`config.mk`:
```
export PLATFORM = asap7
export DESIGN_NAME = pipelined_csel_adder
export DESIGN_NICKNAME = d
export VERILOG_FILES = /design/src/rtl/adder_pkg.sv /design/src/rtl/csel_block.sv /design/src/rtl/pipelined_csel_adder.sv
export SDC_FILE = /design/constraint.sdc
export NUM_CORES = 1
export LEC_CHECK = 0
export BUFFER_PORTS_ARGS = -buffer_cell BUFx4_ASAP7_75t_R
export CAP_MARGIN = 10
export CELL_PAD_IN_SITES_DETAIL_PLACEMENT = 1
export CELL_PAD_IN_SITES_GLOBAL_PLACEMENT = 1
export CORE_MARGIN = 1.2
export CORE_UTILIZATION = 52
export CORNER = BC
export DETAILED_ROUTE_END_ITERATION = 16
export PLACE_DENSITY = 0.91
export SKIP_LAST_GASP = 1
export SYNTH_ARGS = -nofsm -noshare
export SYNTH_HDL_FRONTEND = slang
export SYNTH_SLANG_ARGS = --single-unit
export TNS_END_PERCENT = 100
```
`constraint.sdc`:
```
# times in ps, capacitances in fF
create_clock -name clk -period 750 [get_ports clk]
set_clock_uncertainty 15 [all_clocks]
set_input_delay 37.5 -clock clk [delete_from_list [all_inputs] [get_ports clk]]
set_output_delay 37.5 -clock clk [all_outputs]
set_load 1 [all_outputs]
```
`src/rtl/adder_pkg.sv`:
```
`default_nettype none
// ============================================================================
// adder_pkg: sizing helpers shared by the carry-select adder family.
// Revision: 1.0
// ============================================================================
package adder_pkg;

    function automatic int num_blk(input int width, input int block);
        return (block > 0) ? width / block : 1;
    endfunction

    function automatic bit geometry_ok(input int width, input int block);
        return (block >= 1) && (width >= block) && ((width % block) == 0);
    endfunction

endpackage
`default_nettype wire

```
`src/rtl/csel_block.sv`:
```
`default_nettype none
// ============================================================================
// csel_block: one carry-select segment, both carry hypotheses plus select mux.
// Revision: 1.0
// ============================================================================
module csel_block #(
    parameter int BLOCK = 8
) (
    input  logic [BLOCK-1:0] a,
    input  logic [BLOCK-1:0] b,
    input  logic             cin,
    output logic [BLOCK-1:0] sum,
    output logic             cout
);

    logic [BLOCK:0] w_res0;
    logic [BLOCK:0] w_res1;

    assign w_res0 = {1'b0, a} + {1'b0, b};
    assign w_res1 = {1'b0, a} + {1'b0, b} + {{BLOCK{1'b0}}, 1'b1};

    assign {cout, sum} = cin ? w_res1 : w_res0;

endmodule
`default_nettype wire

```
`src/rtl/pipelined_csel_adder.sv`:
```
`default_nettype none
// ============================================================================
// pipelined_csel_adder: WIDTH-bit add/sub, one carry-select segment per stage.
// Revision: 1.0
// ============================================================================
module pipelined_csel_adder
    import adder_pkg::*;
#(
    parameter int WIDTH = 32,
    parameter int BLOCK = 8
) (
    input  logic             clk,
    input  logic             rst_n,
    input  logic             in_valid,
    output logic             in_ready,
    input  logic [WIDTH-1:0] a,
    input  logic [WIDTH-1:0] b,
    input  logic             cin,
    input  logic             sub,
    output logic             out_valid,
    input  logic             out_ready,
    output logic [WIDTH-1:0] sum,
    output logic             cout,
    output logic             ovf
);

    localparam int NUM_BLK = num_blk(WIDTH, BLOCK);
    localparam int LAST    = NUM_BLK - 1;

    generate
        if (!geometry_ok(WIDTH, BLOCK)) begin : g_bad_geometry
            $error("pipelined_csel_adder: WIDTH must be a positive multiple of BLOCK");
        end
    endgenerate

    logic [NUM_BLK-1:0] r_v;
    logic [NUM_BLK-1:0] r_c;
    logic [NUM_BLK-1:0] r_amsb;
    logic [NUM_BLK-1:0] r_bmsb;
    logic [WIDTH-1:0]   r_sum [NUM_BLK];
    logic [WIDTH-1:0]   r_a   [NUM_BLK];
    logic [WIDTH-1:0]   r_b   [NUM_BLK];

    logic [NUM_BLK-1:0] w_in_v;
    logic [NUM_BLK-1:0] w_in_c;
    logic [NUM_BLK-1:0] w_in_amsb;
    logic [NUM_BLK-1:0] w_in_bmsb;
    logic [WIDTH-1:0]   w_in_a   [NUM_BLK];
    logic [WIDTH-1:0]   w_in_b   [NUM_BLK];
    logic [WIDTH-1:0]   w_in_sum [NUM_BLK];

    logic [BLOCK-1:0]   w_blk_sum [NUM_BLK];
    logic [NUM_BLK-1:0] w_blk_c;
    logic [NUM_BLK-1:0] w_adv;
    logic [WIDTH-1:0]   w_b_eff;

    assign w_b_eff = sub ? ~b : b;

    // Operands travel pre-shifted so every stage consumes its low BLOCK bits.
    always_comb begin
        w_in_v[0]    = in_valid;
        w_in_c[0]    = sub | cin;
        w_in_a[0]    = a;
        w_in_b[0]    = w_b_eff;
        w_in_sum[0]  = '0;
        w_in_amsb[0] = a[WIDTH-1];
        w_in_bmsb[0] = w_b_eff[WIDTH-1];
        for (int k = 1; k < NUM_BLK; k++) begin
            w_in_v[k]    = r_v[k-1];
            w_in_c[k]    = r_c[k-1];
            w_in_a[k]    = r_a[k-1];
            w_in_b[k]    = r_b[k-1];
            w_in_sum[k]  = r_sum[k-1];
            w_in_amsb[k] = r_amsb[k-1];
            w_in_bmsb[k] = r_bmsb[k-1];
        end
    end

    // Unrolled form of adv[k] = !v[k] || adv[k+1]: a stage moves if any slot
    // at or downstream of it is empty, or the consumer is taking a result.
    always_comb begin
        for (int k = 0; k < NUM_BLK; k++) begin
            w_adv[k] = out_ready;
            for (int j = k; j < NUM_BLK; j++) begin
                if (!r_v[j]) begin
                    w_adv[k] = 1'b1;
                end
            end
        end
    end

    generate
        for (genvar k = 0; k < NUM_BLK; k++) begin : g_stage
            csel_block #(
                .BLOCK (BLOCK)
            ) u_csel (
                .a    (w_in_a[k][BLOCK-1:0]),
                .b    (w_in_b[k][BLOCK-1:0]),
                .cin  (w_in_c[k]),
                .sum  (w_blk_sum[k]),
                .cout (w_blk_c[k])
            );
        end
    endgenerate

    always_ff @(posedge clk) begin
        if (!rst_n) begin
            r_v    <= '0;
            r_c    <= '0;
            r_amsb <= '0;
            r_bmsb <= '0;
            for (int k = 0; k < NUM_BLK; k++) begin
                r_sum[k] <= '0;
                r_a[k]   <= '0;
                r_b[k]   <= '0;
            end
        end else begin
            for (int k = 0; k < NUM_BLK; k++) begin
                if (w_adv[k]) begin
                    r_v[k] <= w_in_v[k];
                    // Bubbles leave the data registers untouched.
                    if (w_in_v[k]) begin
                        r_sum[k]  <= w_in_sum[k] | (WIDTH'(w_blk_sum[k]) << (BLOCK * k));
                        r_c[k]    <= w_blk_c[k];
                        r_a[k]    <= w_in_a[k] >> BLOCK;
                        r_b[k]    <= w_in_b[k] >> BLOCK;
                        r_amsb[k] <= w_in_amsb[k];
                        r_bmsb[k] <= w_in_bmsb[k];
                    end
                end
            end
        end
    end

    assign in_ready  = w_adv[0];
    assign out_valid = r_v[LAST];
    assign sum       = r_sum[LAST];
    assign cout      = r_c[LAST];
    assign ovf       = (r_amsb[LAST] == r_bmsb[LAST]) && (r_sum[LAST][WIDTH-1] != r_amsb[LAST]);

endmodule
`default_nettype wire
```
==> impl_metrics.yaml, run 1 <==
clock_network:
  post-cts-setup-buffer-count: 0
  clkTransAtPathRegs_ps: 15
  cts_resized: 0
  cts_num_sinks: 192
  cts_buffers: 17
  h-tree-depth: 4
  clock_latency_ps: 65
  clock_path_buffers: 2
  clock-root-buffer: "BUFx4"
  hold_buffers: 123
  tritoncts: "built"
critical_path:
  arrival_ps: 353
  crit_family: "simple AND/OR/NAND/NOR gates"
  cp_max_fo: 4
  critical_path_class: "reg -> reg"
  path_cells: "OA22x2 > OA31x2 > INVx1 > FAx1 > OR3x1 > OR3x1 > XNOR2x2 > OAI22x1"
  timing.critical_path.buf_inv: 1
  slowest_delay_ps: 70
  cp-start-kind: "flip-flop"
  cpMostUsedCell: "OR3x1"
  critPathRequiredTime_ps: 785
  slowest_stage: "FAx1"
  end_kind: "flip-flop"
logic_synthesis:
  synth_cell_types: 39
  synth-simple-area-share_pct: 5.71
  ys.flop_type: "DFFHQNx1"
  syn_area_sq_um: 128
  yosys_warnings: 1
  synth_seq_area_share_pct: 43.7
  synth_compound_area_share_pct: 27.6
  ys_ff_latch: 192
  synth_comb_area_leader: "compound AO/OA/AOI/OAI gates"
  synth-xor-area-share_pct: 13.4
  synthesis.nets: 889
  synthArstFlopShare_pct: 0
  synth-adder-area-share_pct: 3.41
  syn_avg_cell_area_sq_um: 0.158
  synth_cells: 813
die:
  start_util_pct: 53.2
  io_pins: 106
  coreArea_sq_um: 241
  die_x_um: 18.1
  num_rows: 57
  die-area_sq_um: 328
  die_h_um: 18.1
hold_path:
  hold_class: "in -> reg"
sta:
  hold_viol_final: 0
  grt_setup_unrepaired: "false"
  timing.slew.headroom_pct: 23.4
  fmaxAchievable_mhz: 3140
  setup_tns_ps: 0
  slew_violations: 0
  setup_viol: 0
  fin_crit_sh_pct: 42.4
  worst_pin_slew_ps: 245
  min_period_ps: 318
drt:
  ant_nets: 0
  wirelength_um: 2870
  firstDrtPassIters: 4
  routedWlPerCell_um: 2.52
  first_iter_violations: 171
  drc: 0
  vias: 8363
  m2Wirelength_um: 1040
  viasPerCell: 7.33
  wl_m3_um: 1560
  dr_wl_m4_um: 189
finish:
  drive_gt1_share_pct: 43.7
  n_antenna_cell: 0
  area_growth_syn_to_layout_pct: 19.8
  final_common_cell: "DFFHQNx1"
  nets: 1090
  post-route-util_pct: 63.7
  fill_cells: 1563
  final_cell_mix: "DFFHQNx1, OAI22x1, BUFx2"
outcome:
  outcome: "finished, final reports clean"
global_route:
  overflow: 0
  grt_pass1_vias: 8220
  grt_start_max_net_pins: 52
  track_usage_pct: 10.8
  grt_pass1_wl_um: 4500
placement:
  hpwlAfterDp_um: 1590
  port_buffers: 105
  gp_congestion: 0.525
power:
  power_density_nw_per_um2: 5810
  p_leak_nw: 92.4
  worst_ir_drop_vdd_mv: 2.23
run:
  cap_violations: 0
## final timing paths
kind	cells after the start	slack, ps	to	from
setup / recovery	8	432	r_sum[2][23]	r_b[0][24]
hold / removal	4	4	r_sum[1][1]	rst_n
setup reg to reg	8	432	r_sum[2][23]	r_b[0][24]
hold reg to reg	1	18	r_sum[1][0]	r_sum[0][0]
## synthesized netlist by cell type (4+ instances only)
library cell,count,area (sq um)
AND2x2,12,1.05
XNOR2x2,87,14.0
OA21x2,12,1.22
INVx1,89,3.89
BUFx2,50,3.65
AO21x1,20,1.75
XOR2x2,17,2.73
AOI21x1,4,0.467
OA211x2,6,0.700
NOR2x1,11,0.962
DFFHQNx1,192,56.0
AO22x1,28,3.67
AND3x1,13,1.14
OR2x2,12,1.05
OAI21x1,14,1.63
NAND2x1,12,1.05
FAx1,6,1.22
OAI22x1,155,22.6
MAJx2,24,3.15
OA22x2,4,0.583
OR3x1,16,1.40
## routing by layer
layer  up-vias  share of wire, %  GRT usage (%)
M7           -                 0              0
M3         408                54           24.1
M2        4643                36           22.6
M4          78               6.6           2.39
M5           0               2.8           2.82
M1        3234                 -              -
M6           0                 0              0
## where the power goes
| part | internal [mW] | switching (mW) |
|---|---|---|
| Clock | 0.167 | 0.161 |
| Combinational | 0.0766 | 0.0654 |
| Sequential | 0.405 | 0.0161 |
| Total | 0.649 | 0.243 |
## flip-flops by register name (all words and copies together) (netlist names)
| signal | cells |
|---|---|
| r_sum | 80 |
| r_a | 48 |
| r_b | 48 |
| r_amsb | 4 |
| r_bmsb | 4 |
| r_c | 4 |
| r_v | 4 |
## per-stage QoR
stage               cells  instance area (sq um)  power [mW]  setup slack [ps]  hold slack (ps)
global placement      985                    139       0.555               425             20.4
global route         1141                    154       0.908               425             1.39
CTS                  1140                    154       0.883               442             1.89
floorplan             813                    128       0.535               458             19.3
finish               1141                    154       0.892               432             3.56
detailed placement    985                    139       0.557               422             20.6
## worst min-delay path, stage by stage
cell,delay [ps]
BUFx2,10
BUFx4,21
OAI21x1,16
OAI22x1,8
## cell families after synthesis
kind of cell	after synthesis
flops	192
fa+ha+maj	30
xor+xnor	107
simple gates	82
compound gates	259
buf+inv	143
## cell type report
class | instances | area (sq um) | area share (%)
multi-input cells | 478 | 64.3 | 41.8
repair buffers | 235 | 20.3 | 13.2
inverters | 90 | 4.01 | 2.61
flip-flops and latches | 192 | 56.0 | 36.4
clock buffers | 21 | 4.18 | 2.72
clock inverters | 11 | 1.55 | 1.01
well taps | 114 | 3.32 | 2.16
(Power assumes the default switching activity.)
==> inputs of run 2 (changes only) <==
--- a/config.mk
+++ b/config.mk
@@ -5,15 +5,16 @@
 export SDC_FILE = /design/constraint.sdc
 export NUM_CORES = 1
 export LEC_CHECK = 0
+export ABC_AREA = 1
 export BUFFER_PORTS_ARGS = -buffer_cell BUFx4_ASAP7_75t_R
 export CAP_MARGIN = 10
 export CELL_PAD_IN_SITES_DETAIL_PLACEMENT = 1
 export CELL_PAD_IN_SITES_GLOBAL_PLACEMENT = 1
 export CORE_MARGIN = 1.2
-export CORE_UTILIZATION = 52
+export CORE_UTILIZATION = 48
 export CORNER = BC
 export DETAILED_ROUTE_END_ITERATION = 16
-export PLACE_DENSITY = 0.91
+export PLACE_DENSITY = 0.87
 export SKIP_LAST_GASP = 1
 export SYNTH_ARGS = -nofsm -noshare
 export SYNTH_HDL_FRONTEND = slang
==> constraint.sdc (replaced) <==
# times in ps, capacitances in fF
create_clock -name clk -period 330 [get_ports clk]
set_clock_uncertainty 15 [all_clocks]
set_input_delay 16.5 -clock clk [delete_from_list [all_inputs] [get_ports clk]]
set_output_delay 16.5 -clock clk [all_outputs]
set_load 1 [all_outputs]
==> run 2 against run 1 <==
Register-to-register slack worse by 390 ps; combinational power grew 140%; synthesized cell count is 13% higher; area after synthesis is essentially flat; first-iteration DRC count shrank 28%; fmax rose by 8.7%; critical endpoint is now r_b[0][4].
==> impl_metrics.yaml, run 2 <==
clock_network:
  clock_path_buffers: 2
  clock_latency_ps: 65
  h-tree-depth: 4
  clkTransAtPathRegs_ps: 16
  cts_num_sinks: 192
  cts_buffers: 17
  post-cts-setup-buffer-count: 0
  clock-root-buffer: "BUFx4"
  tritoncts: "built"
sta:
  hold-worst-slack_ps: 1.89
  setup_ws_ps: 37.3
  fin_crit_sh_pct: 88.7
  min_period_ps: 293
  setup_viol: 0
  hold_viol_final: 0
  timing.slew.headroom_pct: 62.9
  worst_pin_slew_ps: 119
  slew_violations: 0
  setup_tns_ps: 0
  grt_setup_unrepaired: "false"
  fmaxAchievable_mhz: 3420
logic_synthesis:
  synthesis.nets: 997
  ys_top_cells_by_area: "DFFHQNx1, AO22x1, XOR2x2"
  syn_avg_cell_area_sq_um: 0.139
  synth_most_common_cell: "INVx1"
  synth-adder-area-share_pct: 1.57
  synth-simple-area-share_pct: 9.89
  ys_ff_latch: 192
  yosys_warnings: 1
  synth_seq_area_share_pct: 43.7
  synth-xor-area-share_pct: 10.5
  synth_compound_area_share_pct: 25.0
  synthArstFlopShare_pct: 0
  synth_top_area_share_pct: 43.7
  ys.flop_type: "DFFHQNx1"
  synth_common_cells: "INVx1, DFFHQNx1, AO22x1"
  synth_top_cell_by_area: "DFFHQNx1"
  synth_comb_area_leader: "compound AO/OA/AOI/OAI gates"
  syn_area_sq_um: 128
  synth_cell_types: 35
  synth_cells: 921
global_route:
  overflow: 0
  use_m3_pct: 23.4
  grt_start_max_net_pins: 41
  track_usage_pct: 10.9
  grtUsagem2_pct: 24.2
  use_m4_pct: 2.92
  grt_pass1_wl_um: 4880
  grt-busiest-layer: "M2"
  grt_pass1_vias: 9108
critical_path:
  arrival_ps: 332
  ff2ff_path_depth: 9
  end_kind: "flip-flop"
  cp-start-kind: "flip-flop"
  rrSetupSlack_ps: 37
  critical_path_class: "reg -> reg"
  cp_max_fo: 17
  critPathRequiredTime_ps: 370
  r2r-start: "r_v[3]"
  reg2reg_to: "r_b[0][4]"
hold_path:
  hold_class: "in -> reg"
  hp-start: "a[24]"
  min_to: "r_a[0][16]"
  whs_path_depth: 6
finish:
  fin_area_sq_um: 162
  largestRegisters: "r_sum (80), r_a (48), r_b (48)"
  drive_gt1_share_pct: 38.5
  area_growth_syn_to_layout_pct: 26.1
  top_register: "r_sum"
  nets: 1290
  final_common_cell: "INVx1"
  final_cell_mix: "INVx1, BUFx2, DFFHQNx1"
  n_antenna_cell: 0
  largest_reg_flops: 80
  fill_cells: 1815
drt:
  m2Wirelength_um: 1180
  vias: 9231
  dr_wl_m4_um: 251
  first_iter_violations: 123
  firstDrtPassIters: 4
  wirelength_um: 3090
  ant_nets: 0
  viasPerCell: 6.86
  wl_m3_um: 1580
  routedWlPerCell_um: 2.29
  drc: 0
placement:
  hpwlAfterDp_um: 1810
  gp_congestion: 0.538
  port_buffers: 105
  place_area_sq_um: 140
  post-place-ws_ps: 46.6
die:
  die_x_um: 18.7
  num_rows: 59
  die_h_um: 18.7
  start_util_pct: 49.5
  die-area_sq_um: 351
  coreArea_sq_um: 259
  io_pins: 106
run:
  cap_violations: 0
power:
  p_leak_nw: 98.9
  power_density_nw_per_um2: 12900
  worst_ir_drop_vdd_mv: 4.88
outcome:
  outcome: "finished, final reports clean"
## run 2: logic make-up (layout without fill, tap and decap cells)
family | count (synthesis) | in the layout
xor+xnor | 84 | 84
compound gates | 251 | 251
simple gates | 139 | 139
flops | 192 | 192
fa+ha+maj | 12 | 12
buf+inv | 243 | 549
## run 2: worst max path at each step
| stage | from | endpoint | slack [ps] | cells past startpoint |
|---|---|---|---|---|
| floorplan | r_b[0][24] | r_sum[2][23] | 60 | 11 |
| global placement | r_b[0][0] | r_sum[1][15] | 52 | 10 |
| detailed placement | r_b[0][0] | r_sum[1][15] | 47 | 10 |
| CTS | r_b[0][0] | r_sum[1][15] | 44 | 10 |
| global route | r_b[0][0] | r_sum[1][15] | 26 | 10 |
| finish | r_v[3] | r_b[0][4] | 37 | 9 |
## run 2: layer usage
layer / part of all wire (%) / vias to the layer above
M7: 0 / -
M6: 0 / 0
M5: 2.2 / 0
M4: 8.1 / 60
M3: 51 / 468
M2: 38 / 5130
M1: - / 3573
## run 2: layout make-up
type | count | area, sq um | area share, %
well taps | 118 | 3.44 | 2.13
clock buffers | 21 | 4.71 | 2.91
clock inverters | 11 | 2.29 | 1.42
repair buffers | 313 | 26.0 | 16.1
flip-flops and latches | 192 | 56.0 | 34.6
multi-input cells | 486 | 60.2 | 37.3
inverters | 204 | 8.94 | 5.53
## run 2: repair_timing
action / CTS / global route
hold buffers: 199 / 1
endpoints found under the hold margin: 59 / 1
gates resized for setup: 0 / 0
## run 2: power breakdown
group	switching, mW	total, mW	internal (mW)
Combinational	0.158	0.337	0.179
Clock	0.374	0.811	0.437
Sequential	0.0210	0.940	0.919
## run 2: worst max-delay path, stage by stage, from the launching register on
cell and delay [ps]:
DFFHQNx1 40, NOR2x1 19, AND3x1 29, AND2x2 18, INVx1 10, AND2x2 18
NOR2x1 37, INVx1 57, OAI22x1 18, BUFx2 18
## run 2: stage by stage
step | cells | power, mW | utilization [%]
final | 1345 | 2.09 | 62.4
after global routing | 1345 | 2.13 | 62.4
after CTS | 1344 | 2.07 | 62.4
after detailed placement | 1113 | 1.23 | 54.1
after global placement | 1113 | 1.23 | 54.1
after floorplan | 921 | 1.18 | -
